--- config.mk ---
export PLATFORM = asap7
export DESIGN_NAME = dither_dpwm_param
export DESIGN_NICKNAME = d
export VERILOG_FILES = /design/src/rtl/dither_dpwm_param.sv
export SDC_FILE = /design/constraint.sdc
export NUM_CORES = 1
export LEC_CHECK = 0
export BUFFER_PORTS_ARGS = -buffer_cell BUFx2_ASAP7_75t_R
export CAP_MARGIN = 10
export CORE_ASPECT_RATIO = 0.9
export CORE_MARGIN = 2
export CORE_UTILIZATION = 53
export CORNER = BC
export CTS_BUF_LIST = BUFx4_ASAP7_75t_R BUFx8_ASAP7_75t_R
export CTS_CLUSTER_SIZE = 20
export DETAILED_ROUTE_END_ITERATION = 8
export GPL_TIMING_DRIVEN = 1
export PLACE_DENSITY = 0.91
export SETUP_SLACK_MARGIN = 15.0
export SKIP_LAST_GASP = 1
export SLEW_MARGIN = 10
export SYNTH_ARGS = -nofsm -noshare
export SYNTH_HDL_FRONTEND = slang
export SYNTH_SLANG_ARGS = --single-unit
--- constraint.sdc ---
# times in ps, capacitances in fF
create_clock -name clk_in -period 195 [get_ports clk_in]
set_input_delay 29.25 -clock clk_in [delete_from_list [all_inputs] [get_ports clk_in]]
set_output_delay 29.25 -clock clk_in [all_outputs]
set_load 1 [all_outputs]
--- src/rtl/dither_dpwm_param.sv ---
// dither_dpwm_param: splits a DW_IN-bit duty command into a DW_OUT-bit integer
// part plus a K-bit fraction, and dithers the integer part by one LSB across a
// 2^K-step frame so a DW_OUT-bit DPWM achieves DW_IN-bit average resolution.
// MODE 0 uses a bit-reversed counter pattern with the command latched at frame
// start; MODE 1 uses a first-order error accumulator fed every step.
module dither_dpwm_param #(
   parameter int DW_IN  = 9,
   parameter int DW_OUT = 6,
   parameter int MODE   = 0
) (
   input  logic              clk_in,
   input  logic              rst_n,
   input  logic              en,
   input  logic              tick,
   input  logic              sync_clr,
   input  logic [DW_IN-1:0]  d_in,
   output logic [DW_OUT-1:0] duty_out,
   output logic              frame_start,
   output logic              sat
);

   localparam int K = DW_IN - DW_OUT;

   logic [K-1:0]      cnt_q, cnt_d;
   logic [K-1:0]      acc_q, acc_d;
   logic [DW_IN-1:0]  d_lat_q, d_lat_d;
   logic [DW_OUT-1:0] duty_q, duty_d;
   logic              fs_q, fs_d;
   logic              sat_q, sat_d;

   // Step datapath signals
   logic [DW_IN-1:0]  d_eff;
   logic [DW_OUT-1:0] int_part;
   logic [K-1:0]      frac;
   logic [K:0]        acc_sum;
   logic              dith_b;
   logic [DW_OUT:0]   sum;

   // Bit reversal spreads the frac ones evenly across the frame
   function automatic logic [K-1:0] bitrev(input logic [K-1:0] v);
      logic [K-1:0] r;
      for (int i = 0; i < K; i++) r[i] = v[K-1-i];
      return r;
   endfunction

   // Dither datapath: effective command, dither bit, saturating sum
   always_comb begin
      // Pattern mode holds the command for the whole frame so the per-frame
      // average is exact; sigma-delta tracks the input every step.
      d_eff    = (MODE == 1 || cnt_q == '0) ? d_in : d_lat_q;
      int_part = d_eff[DW_IN-1:K];
      frac     = d_eff[K-1:0];
      acc_sum  = {1'b0, acc_q} + {1'b0, frac};
      dith_b   = (MODE == 1) ? acc_sum[K] : (bitrev(cnt_q) < frac);
      sum      = {1'b0, int_part} + {{DW_OUT{1'b0}}, dith_b};
   end

   // Next-state: sync_clr beats tick; en low freezes everything
   always_comb begin
      cnt_d   = cnt_q;
      acc_d   = acc_q;
      d_lat_d = d_lat_q;
      duty_d  = duty_q;
      fs_d    = fs_q;
      sat_d   = sat_q;
      if (en) begin
         if (sync_clr) begin
            cnt_d = '0;
            acc_d = '0;
            fs_d  = 1'b0;
         end else if (tick) begin
            if (MODE == 0 && cnt_q == '0) d_lat_d = d_in;
            if (MODE == 1) acc_d = acc_sum[K-1:0];
            if (sum[DW_OUT]) begin
               duty_d = '1;
               sat_d  = 1'b1;
            end else begin
               duty_d = sum[DW_OUT-1:0];
               sat_d  = 1'b0;
            end
            fs_d  = (cnt_q == '0);
            cnt_d = cnt_q + K'(1);
         end else begin
            fs_d = 1'b0;
         end
      end
   end

   // State and output registers
   always_ff @(posedge clk_in or negedge rst_n) begin
      if (!rst_n) begin
         cnt_q   <= '0;
         acc_q   <= '0;
         d_lat_q <= '0;
         duty_q  <= '0;
         fs_q    <= 1'b0;
         sat_q   <= 1'b0;
      end else begin
         cnt_q   <= cnt_d;
         acc_q   <= acc_d;
         d_lat_q <= d_lat_d;
         duty_q  <= duty_d;
         fs_q    <= fs_d;
         sat_q   <= sat_d;
      end
   end

   assign duty_out    = duty_q;
   assign frame_start = fs_q;
   assign sat         = sat_q;

endmodule

* Yosys cells after proc, flatten, opt, wreduce, memory -nomap -nowiden *
Index checks and enable logic that the tools add are counted.

cells by class
  muxes and demuxes = 7
  add/sub/neg operators = 2
  magnitude comparators = 1
  reductions and logical operators = 4
  bitwise operators = 1

operators by type and width
  cell                                                           number
  9-bit two-way mux                                              1
  6-bit by 1-bit adder with 7-bit output                         1
  3-bit two-way mux                                              2
  6-bit two-way mux                                              1
  3-bit by 1-bit adder with 3-bit output, second input constant  1
  3-bit logical NOT                                              1
  3-bit less-than comparator                                     1
  1-bit two-way mux                                              3
  3-bit AND reduction                                            1
  2-bit AND reduction                                            1
  2-bit nonzero test                                             1
  1-bit inverter                                                 1

storage, ports and cells
  output and inout port bits = 8
  flip-flop bits (word level) = 20
  word-level logic and storage cells = 20
  bits of input ports = 14

* Longest topological paths before layout *
Gate-level depths: netlist of run 1.

  depth in word-level cells = 5
  gate-level depth with buffers = 8
  gate-level depth less buffers = 6

* Worst setup path after synthesis of run 1 *
No wires, ideal clock.

  path kind = register -> register
  start point = register cnt_q[0]
  end point = register d_lat_q[2]
  arrival = 185.4 ps
  buffers on the path = 4
  period minus slack after synthesis = 200.0 ps
  data required time = 180.4 ps
  path slack = -5.0 ps
  cell stages (with the launch flop) = 8
  setup time = 14.6 ps
  path through = DFFASRHQNx1 BUFx6f NAND3x2 BUFx2 OR2x2 BUFx3 BUFx3 OA21x2

between the ends
  word-level cells in the longest chain between the ends = 2

ends and longest elaborated chain
  what                    line  source
  start, declared         24    logic [K-1:0] cnt_q, cnt_d;
  start signal, assigned  99    cnt_q <= cnt_d;
  3-bit logical NOT       72    if (MODE == 0 && cnt_q == '0) d_lat_d = d_in;
  9-bit two-way mux       -
  end signal, assigned    101   d_lat_q <= d_lat_d;
  end, declared           26    logic [DW_IN-1:0] d_lat_q, d_lat_d;

Every way passes these cells.
A chain may end at the register's enable or synchronous reset.

* Final worst setup path of run 1 *
  start point = register cnt_q[2]
  end point = register duty_q[3], in the netlist duty_out[3]

between the ends
  word-level cells in the longest chain between the ends = 5

ends and longest elaborated chain
  what                                      line  source
  3-bit logical NOT                         50    d_eff = (MODE == 1 || cnt_q == '0) ? d_in : d_lat_q;
  9-bit two-way mux                         -
  3-bit less-than comparator                54    dith_b = (MODE == 1) ? acc_sum[K] : (bitrev(cnt_q) < frac);
  6-bit by 1-bit adder with 7-bit output *  55    sum = {1'b0, int_part} + {{DW_OUT{1'b0}}, dith_b};
  6-bit two-way mux *                       74    if (sum[DW_OUT]) begin
  end signal, assigned                      102   duty_q <= duty_d;
  end, declared                             27    logic [DW_OUT-1:0] duty_q, duty_d;

Mark *: on every way between the ends. The rest lies on a longest branch, timed or not.

==> impl_metrics.csv, run 1 <==
group,metric,value,unit
setup_path,cp.arrival,229,ps
yosys,ys_ff_latch,20,
placement,io_buffers,21,
setup_path,worst-setup-path-type,"reg2reg",
route,drc_errors,0,
timing,timing.fmax,5160,MHz
placement,placed_area,22.5,sq um
finish,area_growth,29.5,%
route,drtPass1Iterations,3,
route,ant_nets,0,
floorplan,die_width,10.3,um
power_and_ir_drop,power.density,40700,mW/mm^2
finish,n_fill_cell,155,
timing,fin_setup_tns,0,ps
outcome,status,"finished clean",
global_route,grt_pass1_wl,638,um
route,dr.first_iter.drc_count,36,
timing,rsz0062_at_grt,"yes",
setup_path,timing.critical_path.from_type,"flop",
clock_network,clk_path_buf_depth,2,
timing,slew_headroom,79.2,%
yosys,netlist_top_cells_area,"DFFASRHQNx1 41%, OA21x2 7.7%, NAND2x1 6.6%",
clock_network,htree_num_levels,1,
finish,regArea,7.58,sq um
power_and_ir_drop,power.leakage,0.0130,uW
global_route,grt_max_degree,21,
timing,fin_crit_sh,99.4,%
timing,setup_viol,0,
finish,final_net_count,208,
setup_path,crit_required,230,ps
setup_path,reg2reg_depth,7,
global_route,first_global_vias,1379,
clock_network,insertion_delay,39,ps
yosys,synthDistinctLibCells,29,
worst_hold_path,hp-class,"in2reg",
setup_path,cp_max_fo,5,
finish,antennaDiodeCount,0,
clock_network,path_clk_slew,17,ps
global_route,overflow,0,
placement,gp_congestion,0.487,
route,wire_per_inst,1.65,um
finish,multiInputGateArea,9.68,sq um
yosys,seq_area_frac_synth,40.7,%
clock_network,cts_tree,"done",
floorplan,placeableCoreArea,33.2,sq um
timing,fin_crit,194,ps
run,maxCapViolations,0,
finish,drive_above_1_share,40.4,%
yosys,synth_warnings,1,
floorplan,die_h,9.63,um
finish,final_area,24.1,sq um
clock_network,clock_sinks,20,
floorplan,rows,20,
timing,worst_slack,1.25,ps
timing,finalMaxSlewViolations,0,
finish,fin_util,72.6,%
yosys,syn_avg_cell_area,0.140,sq um
timing,finalHoldViolCount,0,
placement,post-place-ws,1.45,ps
clock_network,cts_buffers,3,
yosys,yosys.area.top_type,"DFFASRHQNx1",
route,drt-total-wl,384,um
power_and_ir_drop,peakVddDrop,9.50,mV
route,num_vias,1430,
timing,skew,1.65,ps
yosys,syn_inst,133,
route,via_per_inst,6.14,
timing,worstMarginPinSlew,66.4,ps
worst_hold_path,whs_path_depth,2,
global_route,grt.total_usage,5.00,%
yosys,syn_area,18.6,sq um
setup_path,endpoint_kind,"flop",
clock_network,cts_root_buf,"BUFx4",
floorplan,die_area,98.7,sq um
floorplan,ioPinCount,22,
placement,hpwl,291,um
floorplan,initial_utilization,56.1,%
yosys,synth_top_area_share,40.7,%
## worst paths after layout
check | endpoint | start | slack (ps)
worst max-delay path | duty_out[3]$_DFFE_PN0P_ | cnt_q[2]$_DFFE_PN0P_ | 1
worst min-delay path | frame_start$_DFFE_PN0P_ | en | 1
worst max register to register | duty_out[3]$_DFFE_PN0P_ | cnt_q[2]$_DFFE_PN0P_ | 1
worst min register to register | duty_out[0]$_DFFE_PN0P_ | duty_out[0]$_DFFE_PN0P_ | 39
max in group asynchronous | cnt_q[2]$_DFFE_PN0P_ | rst_n | 173
min in group asynchronous | duty_out[4]$_DFFE_PN0P_ | rst_n | 8
## flip-flops by register name (all words and copies together), names as in the netlist
signal,cells
sat,1
frame_start,1
cnt_q,3
d_lat_q,9
duty_out,6
## per-stage QoR
| stage | cells | hold WS [ps] | total power, uW |
|---|---|---|---|
| detailed placement | 217 | 38.5 | 822 |
| floorplan | 152 | 12.3 | 718 |
| CTS | 232 | 0.538 | 977 |
| finish | 233 | 1.27 | 982 |
| global route | 233 | 1.13 | 1020 |
| global placement | 217 | 38.3 | 808 |
## layout make-up
| cell class | count | share of cell area, % |
|---|---|---|
| Multi-Input combinational cell | 90 | 40.1 |
| Tap cell | 40 | 4.83 |
| Timing Repair Buffer | 43 | 15.2 |
| Sequential cell | 20 | 31.4 |
| Tie cell | 20 | 3.62 |
| Inverter | 16 | 2.90 |
| Clock buffer | 4 | 1.99 |
## cell usage in the layout, fill, tap and decap left out
cell type    instances
BUFx2               23
DFFASRHQNx1         20
TIEHIx1             20
INVx1               16
BUFx3               16
NAND2x1             14
OA21x2              14
AO21x1               7
AOI21x1              7
AND3x1               6
OAI21x1              6
NOR2x1               5
AO21x2               4
AOI22x1              4
BUFx6f               4
AND2x2               3
AND4x1               3
BUFx4                3
OR2x2                2
AND5x1               2
OR4x1                2
OA211x2              2
XNOR2x2              2
NAND2x2              1
NAND3x2              1
AO22x2               1
OR3x1                1
NAND3x1              1
AO31x2               1
OAI22x1              1
BUFx8                1
## report_power, final
group	switching (uW)	leakage, uW	internal [uW]
logic	256	0.0102	305
registers	65.3	0.00239	248
clock network	47.5	0.000381	59.9
## synth_stat cells
| library cell | number |
|---|---|
| OAI22x1 | 1 |
| NAND2x2 | 1 |
| INVx1 | 16 |
| OA211x2 | 2 |
| OA21x2 | 14 |
| AND5x1 | 2 |
| NAND2x1 | 14 |
| AO21x1 | 9 |
| NAND3x1 | 1 |
| AND3x1 | 6 |
| AOI21x1 | 7 |
| AO31x2 | 1 |
| OAI21x1 | 6 |
| AOI22x1 | 4 |
| XNOR2x2 | 2 |
| BUFx3 | 2 |
| OR3x1 | 1 |
| AO21x2 | 2 |
| AO22x1 | 1 |
| AND2x2 | 3 |
| TIEHIx1 | 1 |
| BUFx2 | 1 |
| NOR2x1 | 5 |
| OR4x1 | 2 |
| BUFx6f | 3 |
| OR2x2 | 2 |
| DFFASRHQNx1 | 20 |
| NAND3x2 | 1 |
| AND4x1 | 3 |
## kinds of logic after synthesis
kind of cell	Yosys count	share of synthesized area (%)
AOI/OAI and AO/OA	47	28.2
xor gates and xnor gates	2	1.72
buffers and inverters	22	7.43
DFF	20	40.7
other	1	0.235
and+or+nand+nor	41	21.7
## per-layer routing
metal / GRT usage, % / up-vias / wire length (um)
M6: 0 / 0 / 0
M4: 1.68 / 17 / 39
M3: 10.2 / 84 / 191
M2: 10.5 / 774 / 135
M5: 1.99 / 0 / 18
M1: - / 555 / -
M7: 0 / - / 0
## worst max-delay path, cell delays in order (launching register included)
cell and delay (ps):
DFFASRHQNx1 44, BUFx3 20, NAND3x2 18, AO21x2 20
OAI21x1 10, AO21x2 24, OR4x1 24, OA211x2 27
## timing repair
item / 4_1_cts / 5_1_grt
hold buffers: 1 / 0
setup buffers: 10 / 0
gates resized for setup: 4 / 1
gates cloned: 0 / 1
endpoints found under the setup margin: 7 / 7
pin swaps: 7 / 3
hold endpoints to repair: 20 / 0
(Power assumes the default switching activity.)
==> run 2, diff against run 1 <==
==> constraint.sdc (replaced) <==
# times in ps, capacitances in fF
create_clock -name clk_in -period 170 [get_ports clk_in]
set_input_delay 25.5 -clock clk_in [delete_from_list [all_inputs] [get_ports clk_in]]
set_output_delay 25.5 -clock clk_in [all_outputs]
set_load 1 [all_outputs]
==> run 2 against run 1 <==
  * The flow now finishes with violations (setup timing)
  * Via count is 6.3% higher
  * Critical path depth stayed put
  * Power is 22% higher
  * Final area is 9.3% higher
  * Core utilization is 6.8 points higher
  * Combinational power is 32% higher
  * Register-to-register slack worse by 23 ps
  * Sequential share of layout area is 2.7 points lower
  * Critical path type unchanged
==> impl_metrics.csv, run 2 (same netlist as run 1, synthesis figures left out) <==
group,metric,value,unit
power_and_ir_drop,switching_share,38.3,%
route,dr.first_iter.drc_count,38,
setup_path,worst-setup-path-type,"reg2reg",
route,drc_errors,0,
floorplan,die_h,9.63,um
route,wire_per_inst,1.66,um
route,route.m3.wl,203,um
route,drtPass1Iterations,4,
clock_network,cts_root_buf,"BUFx4",
setup_path,cpPeakStageDelay,45,ps
finish,fin_util,79.4,%
timing,fin_crit_sh,113,%
setup_path,reg2reg_from,"cnt_q[1]$_DFFE_PN0P_",
outcome,violations,"setup timing",
finish,n_fill_cell,130,
finish,mostFrequentLayoutCells,"28 x BUFx2, 20 x DFFASRHQNx1, 20 x TIEHIx1, 20 x BUFx3",
worst_hold_path,hp-class,"in2reg",
worst_hold_path,holdPathEnd,"d_lat_q[4]$_DFFE_PN0P_",
global_route,first_global_vias,1352,
power_and_ir_drop,switchingPower,460,uW
placement,gp_congestion,0.525,
setup_path,reg2reg_depth,7,
power_and_ir_drop,clkPwrFrac,8.7,%
timing,setup_viol,7,
worst_hold_path,hp-start,"d_in[4]",
finish,largest_reg_flops,9,
floorplan,die_width,10.3,um
finish,largest_register,"d_lat_q",
floorplan,rows,20,
route,drt-total-wl,412,um
timing,rsz0062_at_grt,"yes",
timing,fin_crit,192,ps
setup_path,cp.arrival,227,ps
clock_network,cts_tree,"done",
power_and_ir_drop,p_int,740,uW
timing,skew,1.88,ps
global_route,grt_max_degree,21,
worst_hold_path,whs_path_depth,2,
setup_path,timing.critical_path.from_type,"flop",
clock_network,clk_path_buf_depth,2,
floorplan,placeableCoreArea,33.2,sq um
route,num_vias,1520,
power_and_ir_drop,power.density,45500,mW/mm^2
placement,post-place-ws,-19.7,ps
timing,finalHoldViolCount,0,
run,maxCapViolations,0,
floorplan,initial_utilization,56.1,%
setup_path,crit_required,206,ps
floorplan,ioPinCount,22,
clock_network,cts_buffers,3,
clock_network,htree_num_levels,1,
floorplan,die_area,98.7,sq um
placement,hpwl,303,um
setup_path,ff2ff_setup_slack,-22,ps
timing,finalMaxSlewViolations,0,
setup_path,endpoint_kind,"flop",
route,via_per_inst,6.13,
finish,area_growth,41.5,%
setup_path,slowest_stage,"DFFASRHQNx1",
power_and_ir_drop,power_frac_comb,61.6,%
timing,timing.fmax,5210,MHz
timing,worstMarginPinSlew,65.0,ps
power_and_ir_drop,peakVddDrop,11.7,mV
setup_path,critPathMostFrequentCell,"AO21x2",
route,ant_nets,0,
finish,antennaDiodeCount,0,
clock_network,insertion_delay,40,ps
power_and_ir_drop,power.leakage,0.0160,uW
route,wl_m4,45,um
timing,slew_headroom,79.7,%
setup_path,r2r_end,"duty_out[3]$_DFFE_PN0P_",
placement,io_buffers,21,
global_route,grt.total_usage,4.82,%
route,wl_m2,142,um
finish,final_common_cell,"BUFx2",
timing,worst_slack,-21.8,ps
finish,final_net_count,223,
setup_path,worstPathCellList,"BUFx6f -> NAND3x2 -> AO21x2 -> OAI21x1 -> AO21x2 -> OR4x1 -> OA211x2",
setup_path,critical_path.startpoint,"cnt_q[1]$_DFFE_PN0P_",
setup_path,cp_max_fo,10,
finish,drive_above_1_share,49.5,%
global_route,overflow,0,
clock_network,clock_sinks,20,
clock_network,path_clk_slew,18,ps
outcome,status,"finished with violations",
power_and_ir_drop,seqPwrFrac,29.7,%
global_route,grt_pass1_wl,614,um
run 2: cell types whose count changed in the layout (fill, tap and decap cells not counted), moves of 2 or more:
cell     previous run  this run
BUFx3              16        20
NAND2x2             1        10
BUFx12f             0         2
INVx1              16        14
NAND2x1            14         5
BUFx4f              0         2
BUFx2              23        28
INVx2               0         2
run 2: worst max-delay path by stage:
stage	to	slack [ps]	cells after the start
after floorplan	duty_out[3]$_DFFE_PN0P_	-24	7
after global placement	duty_out[3]$_DFFE_PN0P_	-17	7
after detailed placement	duty_out[3]$_DFFE_PN0P_	-20	7
after CTS	duty_out[3]$_DFFE_PN0P_	-22	7
after global routing	duty_out[3]$_DFFE_PN0P_	-25	7
final	duty_out[3]$_DFFE_PN0P_	-22	7
run 2: per-layer routing:
layer | track usage [%] | part of all wire (%)
M7 | 0 | 0
M6 | 0 | 0
M5 | 1.86 | 4.6
M4 | 1.73 | 11
M3 | 9.89 | 49
M2 | 9.99 | 34
run 2: final cells by class:
cell class / instances / area, sq um / area share (%)
inverters: 16 / 0.729 / 2.76
flip-flops and latches: 20 / 7.58 / 28.7
well taps: 40 / 1.17 / 4.42
tie cells: 20 / 0.875 / 3.31
repair buffers: 58 / 5.38 / 20.4
clock buffers: 3 / 0.306 / 1.16
multi-input cells: 90 / 10.3 / 39.0
clock inverters: 1 / 0.0729 / 0.276
run 2: power by group through the flow:
stage | logic [uW] | clock network, uW | registers (uW)
floorplan | 466 | 0 | 358
global placement | 655 | 0 | 351
detailed placement | 672 | 0 | 353
CTS | 680 | 106 | 348
global route | 765 | 112 | 361
finish | 740 | 104 | 356
run 2: worst max-delay path, delay by kind of cell (launching register included):
kind | cells | cell delay, ps
and+or+nand+nor | 2 | 41
buffers and inverters | 1 | 19
AOI/OAI and AO/OA | 4 | 79
DFF | 1 | 45
run 2: timing repair:
| action | 4_1_cts | 5_1_grt |
|---|---|---|
| cloned | 0 | 2 |
| endpoints found under the hold margin | 20 | 5 |
| endpoints found under the setup margin | 8 | 17 |
| gates resized for setup | 1 | 21 |
| pin swaps | 0 | 13 |
| setup buffers | 1 | 3 |
| hold buffers | 1 | 5 |
run 2: stage by stage:
step | cells | setup TNS (ps) | hold slack (ps) | cell area, sq um | power, uW
after floorplan | 152 | -294 | 8.60 | 19.6 | 824
after global placement | 232 | -91.9 | 35.2 | 23.9 | 1010
after detailed placement | 232 | -111 | 35.2 | 23.9 | 1020
after CTS | 238 | -120 | 0.0549 | 24.5 | 1130
after global routing | 248 | -167 | 0.883 | 26.4 | 1240
final | 248 | -133 | 1.77 | 26.4 | 1200
==> run 3, diff against run 2 <==
--- a/config.mk
+++ b/config.mk
@@ -7,7 +7,7 @@
 export LEC_CHECK = 0
 export BUFFER_PORTS_ARGS = -buffer_cell BUFx2_ASAP7_75t_R
 export CAP_MARGIN = 10
-export CORE_ASPECT_RATIO = 0.9
+export CORE_ASPECT_RATIO = 2
 export CORE_MARGIN = 2
 export CORE_UTILIZATION = 53
 export CORNER = BC
==> run 3 against run 2 <==
  * The run still ends with setup timing unresolved
  * Sequential cell count is the same
  * Via count fell by 3.2%
  * Die area rose by 2.8%
  * Critical path type unchanged
  * Sequential share of layout area increased by 0.50 points
  * Global-route usage is 0.23 points higher
  * Power shrank 0.83%
==> impl_metrics.csv, run 3 (same netlist as run 1, synthesis figures left out) <==
group,metric,value,unit
outcome,status,"finished with violations",
outcome,violations,"setup timing",
worst_hold_path,holdPathEnd,"d_lat_q[2]$_DFFE_PN0P_",
route,route.m3.wl,262,um
floorplan,rows,30,
worst_hold_path,hp-class,"in2reg",
global_route,first_global_vias,1485,
route,wire_per_inst,1.64,um
run,maxCapViolations,0,
placement,post-place-ws,-21.8,ps
setup_path,endpoint_kind,"flop",
finish,area_growth,39.1,%
timing,worstMarginPinSlew,70.5,ps
route,drtPass1Iterations,4,
timing,timing.fmax,5130,MHz
clock_network,cts_root_buf,"BUFx4",
setup_path,critical_path.startpoint,"cnt_q[1]$_DFFE_PN0P_",
finish,largest_register,"d_lat_q",
worst_hold_path,hp-start,"d_in[2]",
setup_path,reg2reg_from,"cnt_q[1]$_DFFE_PN0P_",
placement,gp_congestion,0.563,
setup_path,cp.arrival,223,ps
placement,io_buffers,21,
setup_path,crit_required,198,ps
power_and_ir_drop,power.density,45900,mW/mm^2
finish,final_common_cell,"BUFx2",
timing,finalHoldViolCount,0,
worst_hold_path,whs_path_depth,2,
finish,antennaDiodeCount,0,
route,ant_nets,0,
timing,setup_viol,7,
clock_network,clock_sinks,20,
power_and_ir_drop,switchingPower,448,uW
setup_path,cp_max_fo,5,
clock_network,clk_path_buf_depth,2,
timing,rsz0062_at_grt,"yes",
finish,drive_above_1_share,44.0,%
power_and_ir_drop,seqPwrFrac,29.3,%
finish,largest_reg_flops,9,
power_and_ir_drop,total_power,1190,uW
setup_path,r2r_end,"duty_out[4]$_DFFE_PN0P_",
clock_network,cts_buffers,3,
route,drc_errors,0,
timing,fin_crit,195,ps
finish,mostFrequentLayoutCells,"24 x BUFx2, 20 x DFFASRHQNx1, 20 x TIEHIx1, 16 x BUFx3, 15 x INVx1",
route,drt-total-wl,427,um
floorplan,ioPinCount,22,
global_route,grt_pass1_wl,665,um
route,num_vias,1471,
timing,worst_slack,-24.8,ps
power_and_ir_drop,peakVddDrop,12.9,mV
placement,hpwl,335,um
power_and_ir_drop,clkPwrFrac,8.0,%
power_and_ir_drop,power.leakage,0.0145,uW
setup_path,reg2reg_depth,8,
floorplan,die_width,8.19,um
setup_path,ff2ff_setup_slack,-25,ps
route,via_per_inst,5.66,
finish,fin_util,78.0,%
timing,finalMaxSlewViolations,0,
power_and_ir_drop,power_frac_comb,62.6,%
clock_network,htree_num_levels,1,
timing,slew_headroom,78.0,%
floorplan,placeableCoreArea,33.2,sq um
clock_network,insertion_delay,39,ps
global_route,grt_max_degree,21,
floorplan,die_h,12.4,um
floorplan,initial_utilization,56.1,%
timing,skew,1.84,ps
finish,final_net_count,216,
timing,whs,1.07,ps
global_route,overflow,0,
global_route,grt.total_usage,5.05,%
timing,fin_setup_tns,-154,ps
floorplan,die_area,102,sq um
route,wl_m2,115,um
route,dr.first_iter.drc_count,11,
power_and_ir_drop,p_int,742,uW
clock_network,path_clk_slew,17,ps
power_and_ir_drop,switching_share,37.7,%
route,wl_m4,32,um
setup_path,worst-setup-path-type,"reg2reg",
timing,fin_crit_sh,115,%
clock_network,cts_tree,"done",
setup_path,timing.critical_path.from_type,"flop",
==> run 3: worst max-delay path, cell delays in order, from the launching register on <==
cell         delay, ps
DFFASRHQNx1         50
BUFx6f              18
AND3x1              20
OAI21x1              7
AO22x2              21
AO21x2              23
BUFx3               16
OAI21x1             10
AO31x2              17
==> run 3: per-stage QoR <==
step           cell area (sq um)  std cells
6_report                    25.9        260
2_1_floorplan               19.6        152
3_5_place_dp                24.7        252
5_1_grt                     25.9        260
3_3_place_gp                24.7        252
4_1_cts                     25.5        260
==> run 3: repair_timing <==
item / in CTS / in global routing
setup buffers: 2 / 0
setup endpoints to repair: 8 / 17
hold buffers: 2 / 0
hold endpoints to repair: 21 / 0
gates cloned: 1 / 0
pin swaps: 5 / 6
gates resized for setup: 5 / 8
==> run 3: layout make-up <==
class,count,area [sq um]
Clock buffer,3,0.306
Fill cell,167,7.30
Inverter,16,0.714
Multi-Input combinational cell,90,9.84
Sequential cell,20,7.58
Tap cell,60,1.75
Tie cell,20,0.875
Timing Repair Buffer,51,4.87
==> run 3: power groups by stage <==
stage                     combinational [uW]  sequential (uW)  clock (uW)
after floorplan                          466              358           0
after global placement                   670              351           0
after detailed placement                 684              354           0
after CTS                                718              349        95.3
after global routing                     768              354         102
final                                    746              349        95.6
==> run 3: how the worst max path moves through the flow <==
| stage | to | slack [ps] | cells past startpoint |
|---|---|---|---|
| 3_3_place_gp | duty_out[3]$_DFFE_PN0P_ | -19 | 7 |
| 6_report | duty_out[4]$_DFFE_PN0P_ | -25 | 8 |
| 2_1_floorplan | duty_out[3]$_DFFE_PN0P_ | -24 | 7 |
| 3_5_place_dp | duty_out[3]$_DFFE_PN0P_ | -22 | 7 |
| 5_1_grt | duty_out[4]$_DFFE_PN0P_ | -27 | 8 |
| 4_1_cts | duty_out[1]$_DFFE_PN0P_ | -22 | 8 |
==> run 3: per-layer routing <==
layer	global-route usage [%]	part of all wire [%]
M7	0	0
M3	13.0	61
M6	0	0
M2	7.60	27
M5	1.64	4.0
M4	1.85	7.5
